**config.mk**
```make
export PLATFORM = asap7
export DESIGN_NAME = stack_unit_flat
export DESIGN_NICKNAME = d
export VERILOG_FILES = /design/src/rtl/stack_unit_if.sv /design/src/rtl/stack_unit.sv /design/src/flat_wrapper.sv
export SDC_FILE = /design/constraint.sdc
export NUM_CORES = 1
export LEC_CHECK = 0
export BUFFER_PORTS_ARGS = -buffer_cell BUFx2_ASAP7_75t_R
export CORE_MARGIN = 3
export CORE_UTILIZATION = 55
export CORNER = TC
export DETAILED_ROUTE_END_ITERATION = 12
export GPL_TIMING_DRIVEN = 0
export PLACE_DENSITY = 0.76
export SYNTH_ARGS = -nofsm -noshare
export SYNTH_HDL_FRONTEND = slang
export SYNTH_SLANG_ARGS = --single-unit
```
**constraint.sdc**
```tcl
# times in ps, capacitances in fF
create_clock -name clk -period 459 [get_ports clk]
set_clock_uncertainty 5 [all_clocks]
set_input_delay 0 -clock clk [delete_from_list [all_inputs] [get_ports clk]]
set_output_delay 0 -clock clk [all_outputs]
set_load 2 [all_outputs]
```
**src/rtl/stack_unit_if.sv**
```systemverilog
// Push/pop command and stack status bundle between the controller datapath and the operand stack.
interface stack_unit_if #(
    parameter int unsigned WIDTH = 8,
    parameter int unsigned PTR_W = 4
);
    logic             push;
    logic             pop;
    logic [WIDTH-1:0] din;
    logic             clr_err;
    logic [WIDTH-1:0] tos;
    logic [WIDTH-1:0] nos;
    logic [PTR_W:0]   count;
    logic             empty;
    logic             full;
    logic             ack;
    logic             err_ovf;
    logic             err_udf;

    modport master (
        output push, pop, din, clr_err,
        input  tos, nos, count, empty, full, ack, err_ovf, err_udf
    );

    modport slave (
        input  push, pop, din, clr_err,
        output tos, nos, count, empty, full, ack, err_ovf, err_udf
    );
endinterface

```
**src/rtl/stack_unit.sv**
```systemverilog
// Hardware operand stack: one push/pop/replace per clock with registered top/next-on-stack,
// occupancy and sticky overflow/underflow flags.
module stack_unit #(
    parameter int unsigned WIDTH = 8,
    parameter int unsigned DEPTH = 16,
    parameter int unsigned PTR_W = 4
) (
    input  logic         clk,
    input  logic         rst,
    stack_unit_if.slave  bus
);
    localparam int unsigned CNT_W = PTR_W + 1;
    localparam logic [CNT_W-1:0] CNT_FULL = CNT_W'(DEPTH);

    logic [WIDTH-1:0] mem [DEPTH];

    logic [CNT_W-1:0] count_q, count_d;
    logic [WIDTH-1:0] tos_q, tos_d;
    logic [WIDTH-1:0] nos_q, nos_d;
    logic             ack_q, ack_d;
    logic             ovf_q, ovf_d;
    logic             udf_q, udf_d;

    logic             is_empty, is_full;
    logic             do_push, do_pop, do_repl;
    logic             mem_we;
    logic [PTR_W-1:0] wr_idx;
    logic [CNT_W-1:0] idx_m1, idx_m2, idx_m3;

    assign is_empty = (count_q == '0);
    assign is_full  = (count_q == CNT_FULL);

    // Push+pop on an empty stack degrades to a plain push; on a non-empty stack it replaces the top.
    assign do_repl = bus.push & bus.pop & ~is_empty;
    assign do_push = bus.push & ((~bus.pop & ~is_full) | (bus.pop & is_empty));
    assign do_pop  = bus.pop & ~bus.push & ~is_empty;

    assign idx_m1 = count_q - CNT_W'(1);
    assign idx_m2 = count_q - CNT_W'(2);
    assign idx_m3 = count_q - CNT_W'(3);

    // Next-state: operands below the valid depth read as zero, so stale storage never leaks out.
    always_comb begin
        count_d = count_q;
        tos_d   = tos_q;
        nos_d   = nos_q;
        ack_d   = 1'b0;
        mem_we  = 1'b0;
        wr_idx  = PTR_W'(count_q);
        if (do_push) begin
            mem_we  = 1'b1;
            count_d = count_q + CNT_W'(1);
            tos_d   = bus.din;
            nos_d   = tos_q;
            ack_d   = 1'b1;
        end else if (do_repl) begin
            mem_we  = 1'b1;
            wr_idx  = PTR_W'(idx_m1);
            tos_d   = bus.din;
            ack_d   = 1'b1;
        end else if (do_pop) begin
            count_d = idx_m1;
            tos_d   = (count_q >= CNT_W'(2)) ? mem[PTR_W'(idx_m2)] : '0;
            nos_d   = (count_q >= CNT_W'(3)) ? mem[PTR_W'(idx_m3)] : '0;
            ack_d   = 1'b1;
        end
        ovf_d = (ovf_q & ~bus.clr_err) | (bus.push & ~bus.pop & is_full);
        udf_d = (udf_q & ~bus.clr_err) | (bus.pop & ~bus.push & is_empty);
    end

    always_ff @(posedge clk or negedge rst) begin
        if (!rst) begin
            count_q <= '0;
            tos_q   <= '0;
            nos_q   <= '0;
            ack_q   <= 1'b0;
            ovf_q   <= 1'b0;
            udf_q   <= 1'b0;
        end else begin
            count_q <= count_d;
            tos_q   <= tos_d;
            nos_q   <= nos_d;
            ack_q   <= ack_d;
            ovf_q   <= ovf_d;
            udf_q   <= udf_d;
        end
    end

    // Storage is deliberately left unreset; the read guards above make its contents irrelevant.
    always_ff @(posedge clk) begin
        if (mem_we) begin
            mem[wr_idx] <= bus.din;
        end
    end

    assign bus.tos     = tos_q;
    assign bus.nos     = nos_q;
    assign bus.count   = count_q;
    assign bus.empty   = is_empty;
    assign bus.full    = is_full;
    assign bus.ack     = ack_q;
    assign bus.err_ovf = ovf_q;
    assign bus.err_udf = udf_q;
endmodule

```
**src/flat_wrapper.sv**
```systemverilog
// flat-port wrapper written by rule: the top's interface ports become plain ports
module stack_unit_flat 
#(
    parameter int unsigned WIDTH = 8,
    parameter int unsigned DEPTH = 16,
    parameter int unsigned PTR_W = 4
)
  (clk, rst, bus_push, bus_pop, bus_din, bus_clr_err, bus_tos, bus_nos, bus_count, bus_empty, bus_full, bus_ack, bus_err_ovf, bus_err_udf);
  stack_unit_if #(.WIDTH(WIDTH), .PTR_W(PTR_W)) bus_i ();
  input  logic clk;
  input  logic rst;
  input wire logic [$bits(bus_i.push)-1:0] bus_push;
  input wire logic [$bits(bus_i.pop)-1:0] bus_pop;
  input wire logic [$bits(bus_i.din)-1:0] bus_din;
  input wire logic [$bits(bus_i.clr_err)-1:0] bus_clr_err;
  output wire logic [$bits(bus_i.tos)-1:0] bus_tos;
  output wire logic [$bits(bus_i.nos)-1:0] bus_nos;
  output wire logic [$bits(bus_i.count)-1:0] bus_count;
  output wire logic [$bits(bus_i.empty)-1:0] bus_empty;
  output wire logic [$bits(bus_i.full)-1:0] bus_full;
  output wire logic [$bits(bus_i.ack)-1:0] bus_ack;
  output wire logic [$bits(bus_i.err_ovf)-1:0] bus_err_ovf;
  output wire logic [$bits(bus_i.err_udf)-1:0] bus_err_udf;
  assign bus_i.push = bus_push;
  assign bus_i.pop = bus_pop;
  assign bus_i.din = bus_din;
  assign bus_i.clr_err = bus_clr_err;
  assign bus_tos = bus_i.tos;
  assign bus_nos = bus_i.nos;
  assign bus_count = bus_i.count;
  assign bus_empty = bus_i.empty;
  assign bus_full = bus_i.full;
  assign bus_ack = bus_i.ack;
  assign bus_err_ovf = bus_i.err_ovf;
  assign bus_err_udf = bus_i.err_udf;
  stack_unit #(.WIDTH(WIDTH), .DEPTH(DEPTH), .PTR_W(PTR_W)) u_core (.clk(clk), .rst(rst), .bus(bus_i));
endmodule
```
==> out/metrics.cfg, run 1 <==
[synthesis]
postSynthRegisterBits=152
synth.lib_cells_used.distinct=41
post_synth_inst_count=1031
synthesis.yosys.warnings=1
synth.yosys.seq_area_share=0.358
synth.top_cell.area_share=0.287
async_flop_share=0.158
synth_flop_cell=DFFHQNx1
syn_area_um2=130
synth.area.top_cells=DFFHQNx1 29%, NAND2x1 10%, OA21x2 9.9%, OA211x2 8.3%, AO21x1 7.8%
yosys.area.top_type=DFFHQNx1
synth_area_per_cell_um2=0.126

[floorplanning]
rows=56
die_height_um=21.4
die-width_um=21.4
fp.coreArea_um2=232
design.die.area_um2=456
ios=39
floorplan.initialDensity=0.560

[grt]
first_global_vias=9079
grt_remaining_overflow=0
grt_util_all_layers=0.101
grt_start_max_net_pins=22
global_route_wire_length_before_repair_um=5630

[worst_setup_path]
critical_path_class=flop to flop
timing.critical_path.slowest_stage_cell=DFFASRHQNx1
critPathArrivalTime_ps=468
timing.critical_path.cells=BUFx6f -> INVx1 -> BUFx2 -> NAND2x1 -> OA222x2 -> OR3x1 -> AO21x1 -> AOI22x1 -> BUFx2
r2r_slack_ps=54
cp_num_buf_inv=4
cpMostUsedCell=BUFx2
timing.critical_path.slowest_cell_delay_ps=69
cp_top_family=buffers and inverters
worstSetupStartpointType=flop
timing.critical_path.to_type=flop
worst-endpoint-required_ps=522
worst-path-max-fanout=10

[clock_network]
clockRootBuffer=BUFx4
clk_transition_reported_paths_ps=18
clk-insertion-delay-late_ps=88
cts.sinks=152
h-tree-depth=4
cts_inserted_buffers=17
tritoncts=done
clk_path_buf_depth=2

[sta]
setup-tns-final_ps=0
timing.fmax_mhz=2470
final_hold_viol_count=0
final-setup-viol-count=0
worst_pin_slew_ps=99.1
final.period_utilization=0.882
grt_setup_unrepaired=false
layout_min_cycle_time_ps=405
relSlewSlack=0.690
timing.hold.ws_ps=7.76
slew_viol_final=0

[place]
port-buffer-count=32
place_congestion=0.637
placement.cell_area_um2=136
dpl.hpwl_um=2750

[route]
drc=0
postRouteWirelength_um=3950
drtPass1Iterations=4
avgRoutedWirePerCell_um=3.08
avgViaCountPerCell=8.45
dr.first_iter.drc_count=327
via_count=10800
detail_route_antenna_nets=0

[pwr]
power_density_mw_per_mm2=21800
vdd.ir_drop.worst_mv=6.61
power.leakage_uw=0.120

[outcome]
run_status=complete, no violations

[hold_path]
hold_path.class=input port to flop

[final_layout]
finish.instance_area_um2=146
final_layout_size_suffix_gt1_frac=0.425
antenna_cells=0
count_of_nets_after_finishing=1169
layout_filler_cell_count=1212
flow.area_growth_from_synthesis_pct=12.4

[job]
max-cap-violations=0

## power breakdown
| part | switching [µW] | internal, µW |
|---|---|---|
| clock | 165 | 242 |
| combinational | 918 | 956 |
| sequential | 168 | 740 |
| total | 1250 | 1940 |
## worst register-to-register path: cells and delay by family, from the launching register on
family	cells	stage delay (ps)
buf+inv	4	143
simple gates	2	85
compound gates	3	85
flops	1	69
## state kept, by name (all words and copies together), names as in the netlist
name and flops:
u_core.bus.tos 8, u_core.bus.nos 8, u_core.bus.err_udf 1, u_core.bus.ack 1, u_core.bus.err_ovf 1, u_core.bus.count 5
u_core.mem 128
## area by class of cell
type / count / area [µm²] / share of cell area
multi-input cells: 692 / 70.7 / 0.484
flip-flops and latches: 152 / 46.4 / 0.318
plain buffers: 91 / 8.53 / 0.0584
repair buffers: 83 / 6.05 / 0.0415
clock buffers: 24 / 5.15 / 0.0353
inverters: 95 / 4.18 / 0.0287
well taps: 112 / 3.27 / 0.0224
tie cells: 24 / 1.05 / 0.00719
clock inverters: 7 / 0.612 / 0.00420
## layer usage
layer / up-vias / global-route usage / wire length, µm / share of wire
M7: - / 0 / 4 / 0.0010
M2: 5806 / 0.229 / 1340 / 0.34
M6: 2 / 0 / 1 / 0.00025
M3: 1067 / 0.199 / 1850 / 0.47
M5: 6 / 0.0259 / 131 / 0.033
M1: 3797 / - / - / -
M4: 134 / 0.0352 / 622 / 0.16
## cell families after synthesis
family / Yosys count / synth area share
flip-flops: 152 / 0.358
other: 1 / 0.000337
AO/OA/AOI/OAI: 398 / 0.333
XOR/XNOR: 15 / 0.0185
AND/OR/NAND/NOR: 279 / 0.193
buffers and inverters: 186 / 0.0979
## placed cells by master, fill, tap and decap left out, drive strengths merged, types with 12 or more instances in the layout
cell type,count
BUF,198
NAND2,153
DFFHQN,128
OA21,126
AO21,118
INV,102
OA211,92
NOR2,35
OR3,35
DFFASRHQN,24
TIEHI,24
AND3,23
AND2,21
AOI21,16
XNOR2,13
OA222,12
## per-stage QoR
step	power, µW	util	setup WS (ps)	cells
3_5_place_dp	2720	0.588	67.3	1198
6_report	3190	0.629	54.0	1280
5_1_grt	3250	0.629	49.7	1280
4_1_cts	3140	0.629	63.7	1280
2_1_floorplan	2420	-	134	1054
3_3_place_gp	2720	0.588	66.2	1198
## Yosys cell counts, drive strengths merged (4+ instances only)
cell type and count:
DFFASRHQN 24, XNOR2 13, OR3 35, AOI21 16
NOR2 35, AOI211 8, INV 95, AND3 23
NAND2 153, OA222 12, OA21 126, AND2 21
OA211 92, OA22 6, OAI21 4, BUF 91
DFFHQN 128, AND4 5, AOI22 4, AO21 118
AO222 8
## worst paths after layout
| path | startpoint | to | depth (start not counted) |
|---|---|---|---|
| worst max-delay path | u_core.bus.count[1]$_DFFE_PN0P_ | u_core.bus.tos[2]$_DFFE_PN0P_ | 9 |
| worst min-delay path | bus_din[1] | u_core.mem[10][1]$_DFFE_PP_ | 5 |
| worst max register to register | u_core.bus.count[1]$_DFFE_PN0P_ | u_core.bus.tos[2]$_DFFE_PN0P_ | 9 |
| worst min register to register | u_core.bus.tos[0]$_DFFE_PN0P_ | u_core.bus.tos[0]$_DFFE_PN0P_ | 1 |
| max in group asynchronous | rst | u_core.bus.err_udf$_DFF_PN0_ | 8 |
| min in group asynchronous | rst | u_core.bus.err_ovf$_DFF_PN0_ | 7 |
## repair_timing
item                                   in CTS  in global routing
gates resized for setup                     0                  0
endpoints found under the hold margin     106                  0
setup buffers                               0                  0
hold buffers                               51                  0
(Power assumes the default switching activity.)
==> run 2: changes to the inputs <==
--- a/config.mk
+++ b/config.mk
@@ -7,11 +7,12 @@
 export LEC_CHECK = 0
 export BUFFER_PORTS_ARGS = -buffer_cell BUFx2_ASAP7_75t_R
 export CORE_MARGIN = 3
-export CORE_UTILIZATION = 55
+export CORE_UTILIZATION = 30
 export CORNER = TC
 export DETAILED_ROUTE_END_ITERATION = 12
 export GPL_TIMING_DRIVEN = 0
-export PLACE_DENSITY = 0.76
+export PLACE_DENSITY = 0.49
+export SKIP_LAST_GASP = 1
 export SYNTH_ARGS = -nofsm -noshare
 export SYNTH_HDL_FRONTEND = slang
 export SYNTH_SLANG_ARGS = --single-unit
==> run 2 against run 1 <==
Power fell by 0.51%. Via count is 0.78% lower. First-iteration DRC count is 17% lower. Global-route usage down 2.9 points. Routed wire length grew 14%. Critical path depth unchanged. Setup slack got worse by 34 ps. Utilization down 29 points. Sequential cell count is the same. Combinational power barely moved. Critical path type unchanged. Critical endpoint is now u_core.bus.tos[3]$_DFFE_PN0P_. Highest routed layer is now M5.
==> out/metrics.cfg, run 2 (synthesized netlist as in run 1, its figures left out) <==
[pwr]
share_comb_of_total_power=0.599  ; +0.011
design_power_total_uw=3170  ; -0.51%
power.leakage_uw=0.118  ; -1.1%
p_switching_uw=1280  ; +2.0%
power.switching_fraction=0.402  ; +0.00984
power_density_mw_per_mm2=21700  ; -0.78%
p_seq_frac=0.286  ; about the same
int_pwr_uw=1900  ; -2.1%
clkPwrFrac=0.115  ; -0.013
vdd.ir_drop.worst_mv=5.24  ; -21%

[sta]
grt_setup_unrepaired=false
timing.fmax_mhz=2280  ; -7.8%
slew_viol_final=0  ; unchanged
setup-tns-final_ps=0  ; unchanged
worst_pin_slew_ps=106  ; +7.04 ps
final_hold_viol_count=0  ; unchanged
final-setup-viol-count=0  ; unchanged
layout_min_cycle_time_ps=439  ; +34.4 ps
relSlewSlack=0.668  ; -0.0220
final.period_utilization=0.957  ; +0.0749

[final_layout]
finish.instance_area_um2=146  ; +0.27%
commonest_cells_after_routing_fill_and_taps_aside=151 x NAND2x1, 135 x BUFx2, 128 x DFFHQNx1, 126 x OA21x2, 116 x AO21x1
largest_register=u_core.mem
antenna_cells=0  ; unchanged
final_layout_size_suffix_gt1_frac=0.425  ; unchanged
largest_register_ffs=128  ; unchanged
count_of_nets_after_finishing=1168  ; -0.086%
flow.area_growth_from_synthesis_pct=12.7
most_common_cell_after_layout_fill_and_taps_aside=NAND2x1

[clock_network]
cts_inserted_buffers=17  ; unchanged
clk_path_buf_depth=2  ; unchanged
clk_transition_reported_paths_ps=17  ; -2 ps
cts.sinks=152  ; unchanged
clockRootBuffer=BUFx4
h-tree-depth=4  ; unchanged
post_cts_resized=0  ; unchanged
clk-insertion-delay-late_ps=90  ; about the same
tritoncts=done

[job]
max-cap-violations=0  ; unchanged

[place]
place_congestion=0.620  ; -2.7%
dpl.hpwl_um=3200  ; +16%
port-buffer-count=32  ; unchanged
placement.cell_area_um2=138  ; +0.86%

[grt]
grt_remaining_overflow=0  ; unchanged
grt_start_max_net_pins=25  ; +14%
grt_util_all_layers=0.0721  ; -0.0286
global_route_wire_length_before_repair_um=6150  ; +9.3%
first_global_vias=8887  ; -2.1%

[route]
dr.first_iter.drc_count=270  ; -17%
via_count=10700  ; -0.78%
avgViaCountPerCell=8.13  ; -3.8%
postRouteWirelength_um=4490  ; +14%
drt-m2-wl_um=1920  ; +43%
drc=0  ; unchanged
detailroute.wirelength.m3_um=2130  ; +16%
drtPass1Iterations=4  ; unchanged
m4WireLength_um=361  ; -42%
detail_route_antenna_nets=0  ; unchanged
avgRoutedWirePerCell_um=3.40  ; +10%

[floorplanning]
floorplan.initialDensity=0.305  ; -0.255
fp.coreArea_um2=426  ; +84%
die_height_um=26.8  ; +25%
rows=76  ; +36%
design.die.area_um2=718  ; +57%
die-width_um=26.8  ; +25%
ios=39  ; unchanged

[worst_setup_path]
rr_worst_depth=9  ; unchanged
worstReg2RegEnd=u_core.bus.tos[3]$_DFFE_PN0P_
worstSetupStartpointType=flop
critical_path_class=flop to flop
worst-path-max-fanout=10  ; unchanged
critPathArrivalTime_ps=504  ; +36 ps
worst_reg2reg_startpoint=u_core.bus.count[1]$_DFFE_PN0P_
worst-endpoint-required_ps=523  ; about the same
r2r_slack_ps=20  ; -34 ps
timing.critical_path.to_type=flop

[hold_path]
hold_path.class=input port to flop
whs_endpoint=u_core.mem[13][6]$_DFFE_PP_
worstHoldStart=bus_din[6]
min_delay_path_depth=5  ; unchanged

[outcome]
run_status=complete, no violations

==> run 2: cell types whose count changed in the layout (fill, tap and decap cells not counted), sizes merged <==
cell  before  now
BUF      198  196
INV      102  104
==> run 2: how the worst max path moves through the flow <==
stage,from,to,cells after the start
finish,u_core.bus.count[1]$_DFFE_PN0P_,u_core.bus.tos[3]$_DFFE_PN0P_,9
global route,u_core.bus.count[1]$_DFFE_PN0P_,u_core.bus.tos[3]$_DFFE_PN0P_,9
CTS,u_core.bus.count[1]$_DFFE_PN0P_,u_core.bus.tos[3]$_DFFE_PN0P_,9
detailed placement,u_core.bus.count[1]$_DFFE_PN0P_,u_core.bus.tos[3]$_DFFE_PN0P_,8
global placement,u_core.bus.count[1]$_DFFE_PN0P_,u_core.bus.tos[3]$_DFFE_PN0P_,8
floorplan,u_core.bus.count[1]$_DFFE_PN0P_,u_core.bus.tos[3]$_DFFE_PN0P_,8
==> run 2: stage by stage <==
stage               instances   util  worst slack [ps]  hold WS (ps)
floorplan                1054      -               134         -26.2
global placement         1238  0.323              45.8          14.8
global route             1320  0.344              16.2          1.92
finish                   1320  0.344              19.6          5.12
detailed placement       1238  0.323              48.3          14.6
CTS                      1320  0.344              30.6          2.90
==> run 2: what timing repair did <==
item,4_1_cts,5_1_grt
setup buffers,0,0
hold buffers,50,0
endpoints found under the hold margin,120,0
endpoints found under the setup margin,0,0
==> run 2: metal layers <==
layer / vias up / track usage / share of wire
M7: - / 0 / 0
M6: 0 / 0 / 0
M5: 0 / 0.0137 / 0.017
M4: 59 / 0.0212 / 0.080
M3: 666 / 0.142 / 0.48
M2: 6207 / 0.171 / 0.43
M1: 3796 / - / -
==> run 2: worst max-delay path, cell delays in order, from the launching register on <==
cell	delay, ps
DFFASRHQNx1	72
BUFx6f	32
INVx1	36
BUFx2	56
NAND2x1	54
OA222x2	44
OR3x1	37
AO21x1	30
AOI22x1	16
BUFx2	21
==> run 2: layout make-up <==
| cell class | instances | area, µm² |
|---|---|---|
| sequential | 152 | 46.4 |
| fill | 2103 | 279 |
| multi-input combinational | 692 | 70.7 |
| inverter | 95 | 4.18 |
| clock inverter | 9 | 0.758 |
| tie | 24 | 1.05 |
| timing repair buffer | 82 | 5.98 |
| buffer | 91 | 8.53 |
| tap | 152 | 4.43 |
| clock buffer | 23 | 4.30 |
==> run 2: power by group through the flow <==
stage | logic [µW] | registers (µW) | clock network [µW]
after floorplan | 1530 | 889 | 0
after global placement | 1850 | 920 | 0
after detailed placement | 1850 | 919 | 0
after CTS | 1880 | 907 | 367
after global routing | 1960 | 917 | 380
final | 1900 | 908 | 363
==> run 3: changes to the inputs <==
--- a/config.mk
+++ b/config.mk
@@ -5,6 +5,7 @@
 export SDC_FILE = /design/constraint.sdc
 export NUM_CORES = 1
 export LEC_CHECK = 0
+export ABC_AREA = 1
 export BUFFER_PORTS_ARGS = -buffer_cell BUFx2_ASAP7_75t_R
 export CORE_MARGIN = 3
 export CORE_UTILIZATION = 30
==> run 3 against run 2 <==
Routed wire length increased by 4.7%. Sequential share of layout area decreased by 4.3 points. Via count increased by 3.4%. Utilization decreased by 0.23 points. Clock-buffer cell count increased by 6. Cell count increased by 10%. Combinational power increased by 6%. Synthesized cell count increased by 13%.
==> out/metrics.cfg, run 3 <==
[pwr]
power.leakage_uw=0.126  ; +6.4%
share_comb_of_total_power=0.577  ; -0.022
power_density_mw_per_mm2=20600  ; -4.9%
int_pwr_uw=1720  ; -9.5%
p_seq_frac=0.274  ; -0.012
p_switching_uw=1770  ; +39%
power.switching_fraction=0.508  ; +0.106
vdd.ir_drop.worst_mv=4.54  ; -13%
clkPwrFrac=0.150  ; +0.035

[route]
detail_route_antenna_nets=0  ; unchanged
avgViaCountPerCell=7.63  ; -6.1%
postRouteWirelength_um=4700  ; +4.7%
drc=0  ; unchanged
dr.first_iter.drc_count=99  ; -63%
drtPass1Iterations=3  ; -1
avgRoutedWirePerCell_um=3.23  ; -4.9%
via_count=11100  ; +3.4%

[grt]
grt_remaining_overflow=0  ; unchanged
global_route_wire_length_before_repair_um=6620  ; +7.6%
first_global_vias=9637  ; +8.4%
grt_util_all_layers=0.0703  ; -0.00180
grt_start_max_net_pins=25  ; unchanged

[place]
port-buffer-count=30  ; -6.3%
placement.cell_area_um2=159  ; +15%
dpl.hpwl_um=3570  ; +11%
place_congestion=0.592  ; -4.5%

[final_layout]
seqCellArea_um2=46.4  ; unchanged
finish.utilization=0.342  ; -0.00233
multi_input_area_um2=88.8  ; +26%
flow.area_growth_from_synthesis_pct=12.1
layout_filler_cell_count=2386  ; +13%
largest_register=u_core.mem
largest_register_ffs=128  ; unchanged
antenna_cells=0  ; unchanged
finish.instance_area_um2=169  ; +16%
most_common_cell_after_layout_fill_and_taps_aside=OAI21x1
commonest_cells_after_routing_fill_and_taps_aside=271 x OAI21x1, 169 x INVx1, 128 x DFFHQNx1, 124 x AOI21x1, 120 x BUFx2
final_layout_size_suffix_gt1_frac=0.189  ; -0.236
count_of_nets_after_finishing=1289  ; +10%

[synthesis]
postSynthRegisterBits=152  ; unchanged
synth_area_per_cell_um2=0.129  ; +2.5%
synth_flop_cell=DFFHQNx1
synth.area.top_cells=DFFHQNx1 25%, OAI21x1 21%, AOI21x1 9.6%, OAI22x1 7.7%, NOR3x1 7.0%
synth.top_cell.area_share=0.248  ; -0.0398
synth.cells.most_frequent=271 x OAI21x1, 169 x INVx1, 128 x DFFHQNx1
syn_area_um2=151  ; +16%
synthesis.yosys.warnings=1  ; unchanged
yosys.area.top_type=DFFHQNx1
synth.lib_cells_used.distinct=31  ; -24%
post_synth_inst_count=1168  ; +13%
synth.yosys.seq_area_share=0.308  ; -0.0496
async_flop_share=0.158  ; unchanged
most_repeated_cell_in_the_gate_level_netlist_after_synthesis=OAI21x1

[clock_network]
cts_inserted_buffers=17  ; unchanged
post_cts_resized=0  ; unchanged
h-tree-depth=4  ; unchanged
cts.sinks=152  ; unchanged
clk_transition_reported_paths_ps=13  ; -4 ps
clk_path_buf_depth=2  ; unchanged
cts_post_setup_buffers_inserted=0  ; unchanged
tritoncts=done
clockRootBuffer=BUFx8
clk-insertion-delay-late_ps=83  ; -7 ps
hold_buffers=36  ; -28%

[worst_setup_path]
timing.critical_path.to_type=flop
cp_num_buf_inv=3  ; -1
timing.critical_path.slowest_stage_cell=XOR2x2
worstSetupStartpointType=flop
r2r_slack_ps=56  ; +37 ps
cp_top_family=buffers and inverters
timing.critical_path.slowest_cell_delay_ps=66  ; -6 ps
critical_path_class=flop to flop
worst-endpoint-required_ps=512  ; -11 ps
worst_reg2reg_startpoint=u_core.bus.count[0]$_DFFE_PN0P_
worst-path-max-fanout=10  ; unchanged
timing.critical_path.cells=BUFx4f -> NOR2x1 -> XOR2x2 -> INVx3 -> BUFx3 -> OAI21x1 -> AOI21x1 -> OAI21x1 -> AOI21x1
critPathArrivalTime_ps=456  ; -48 ps
rr_worst_depth=9  ; unchanged
worstReg2RegEnd=u_core.bus.nos[2]$_DFFE_PN0P_

[sta]
grt_setup_unrepaired=false
final-setup-viol-count=0  ; unchanged
final_hold_viol_count=0  ; unchanged
layout_min_cycle_time_ps=403  ; -36.9 ps
setup-tns-final_ps=0  ; unchanged
worst_pin_slew_ps=167  ; +60.4 ps
final.period_utilization=0.877  ; -0.0803
slew_viol_final=0  ; unchanged
relSlewSlack=0.480  ; -0.189
timing.fmax_mhz=2480  ; +9.2%

[floorplanning]
die_height_um=28.4  ; +6.0%
floorplan.initialDensity=0.305  ; -0.000611
die-width_um=28.4  ; +6.0%
ios=39  ; unchanged
fp.coreArea_um2=495  ; +16%
rows=82  ; +7.9%
design.die.area_um2=807  ; +12%

[hold_path]
min_delay_path_depth=5  ; unchanged
worstHoldStart=bus_din[4]
hold_path.class=input port to flop
whs_endpoint=u_core.mem[7][4]$_DFFE_PP_

[outcome]
run_status=complete, no violations

[job]
max-cap-violations=0  ; unchanged

## run 3: how the worst max path moves through the flow
| stage | cells past startpoint | end | start | slack, ps |
|---|---|---|---|---|
| floorplan | 9 | u_core.bus.count[2]$_DFFE_PN0P_ | u_core.bus.count[0]$_DFFE_PN0P_ | 129 |
| detailed placement | 9 | u_core.bus.nos[2]$_DFFE_PN0P_ | u_core.bus.count[0]$_DFFE_PN0P_ | 64 |
| global route | 9 | u_core.bus.nos[2]$_DFFE_PN0P_ | u_core.bus.count[0]$_DFFE_PN0P_ | 49 |
| finish | 9 | u_core.bus.nos[2]$_DFFE_PN0P_ | u_core.bus.count[0]$_DFFE_PN0P_ | 56 |
| global placement | 9 | u_core.bus.nos[2]$_DFFE_PN0P_ | u_core.bus.count[0]$_DFFE_PN0P_ | 66 |
| CTS | 9 | u_core.bus.nos[2]$_DFFE_PN0P_ | u_core.bus.count[0]$_DFFE_PN0P_ | 61 |
## run 3: cell families (layout without fill, tap and decap cells)
family	count (synthesis)	in the layout	share of synthesized area
AOI/OAI and AO/OA	492	492	0.396
buffers and inverters	266	364	0.103
and+or+nand+nor	247	247	0.183
DFF	152	152	0.308
xor gates and xnor gates	10	10	0.0106
other	1	24	0.000290
## run 3: final cells by class
type / count / share of cell area
Multi-Input combinational cell: 749 / 0.525
Sequential cell: 152 / 0.275
Inverter: 178 / 0.0475
Clock buffer: 29 / 0.0442
Buffer: 88 / 0.0439
Timing Repair Buffer: 66 / 0.0285
Tap cell: 164 / 0.0283
Tie cell: 24 / 0.00621
Clock inverter: 3 / 0.00138
## run 3: through the flow
| stage | std cells | setup WS [ps] | hold WS (ps) | total power, µW |
|---|---|---|---|---|
| 2_1_floorplan | 1191 | 129 | -26.2 | 2600 |
| 3_3_place_gp | 1385 | 65.8 | 15.9 | 2960 |
| 3_5_place_dp | 1385 | 64.2 | 16.7 | 2960 |
| 4_1_cts | 1453 | 60.8 | 0.436 | 3490 |
| 5_1_grt | 1453 | 49.2 | 5.07 | 3600 |
| 6_report | 1453 | 56.5 | 4.30 | 3480 |
## run 3: worst min-delay path, cell delays in order
cell and delay [ps]:
BUFx2 15, BUFx2 20, BUFx2 39, NOR3x1 19
NOR2x1 10
## run 3: power groups by stage
stage          Clock, µW  Combinational (µW)  Sequential (µW)
2_1_floorplan          0                1670              927
3_3_place_gp           0                2000              963
3_5_place_dp           0                2000              963
4_1_cts              525                2010              952
5_1_grt              537                2100              966
6_report             521                2010              953
## run 3: metal layers
layer  track usage  routed length, µm  vias to the layer above
M7               0                  0                        -
M6               0                  0                        0
M5          0.0135                 71                        0
M4          0.0176                363                       52
M3           0.140               2260                      513
M2           0.169               2010                     6437
M1               -                  -                     4088
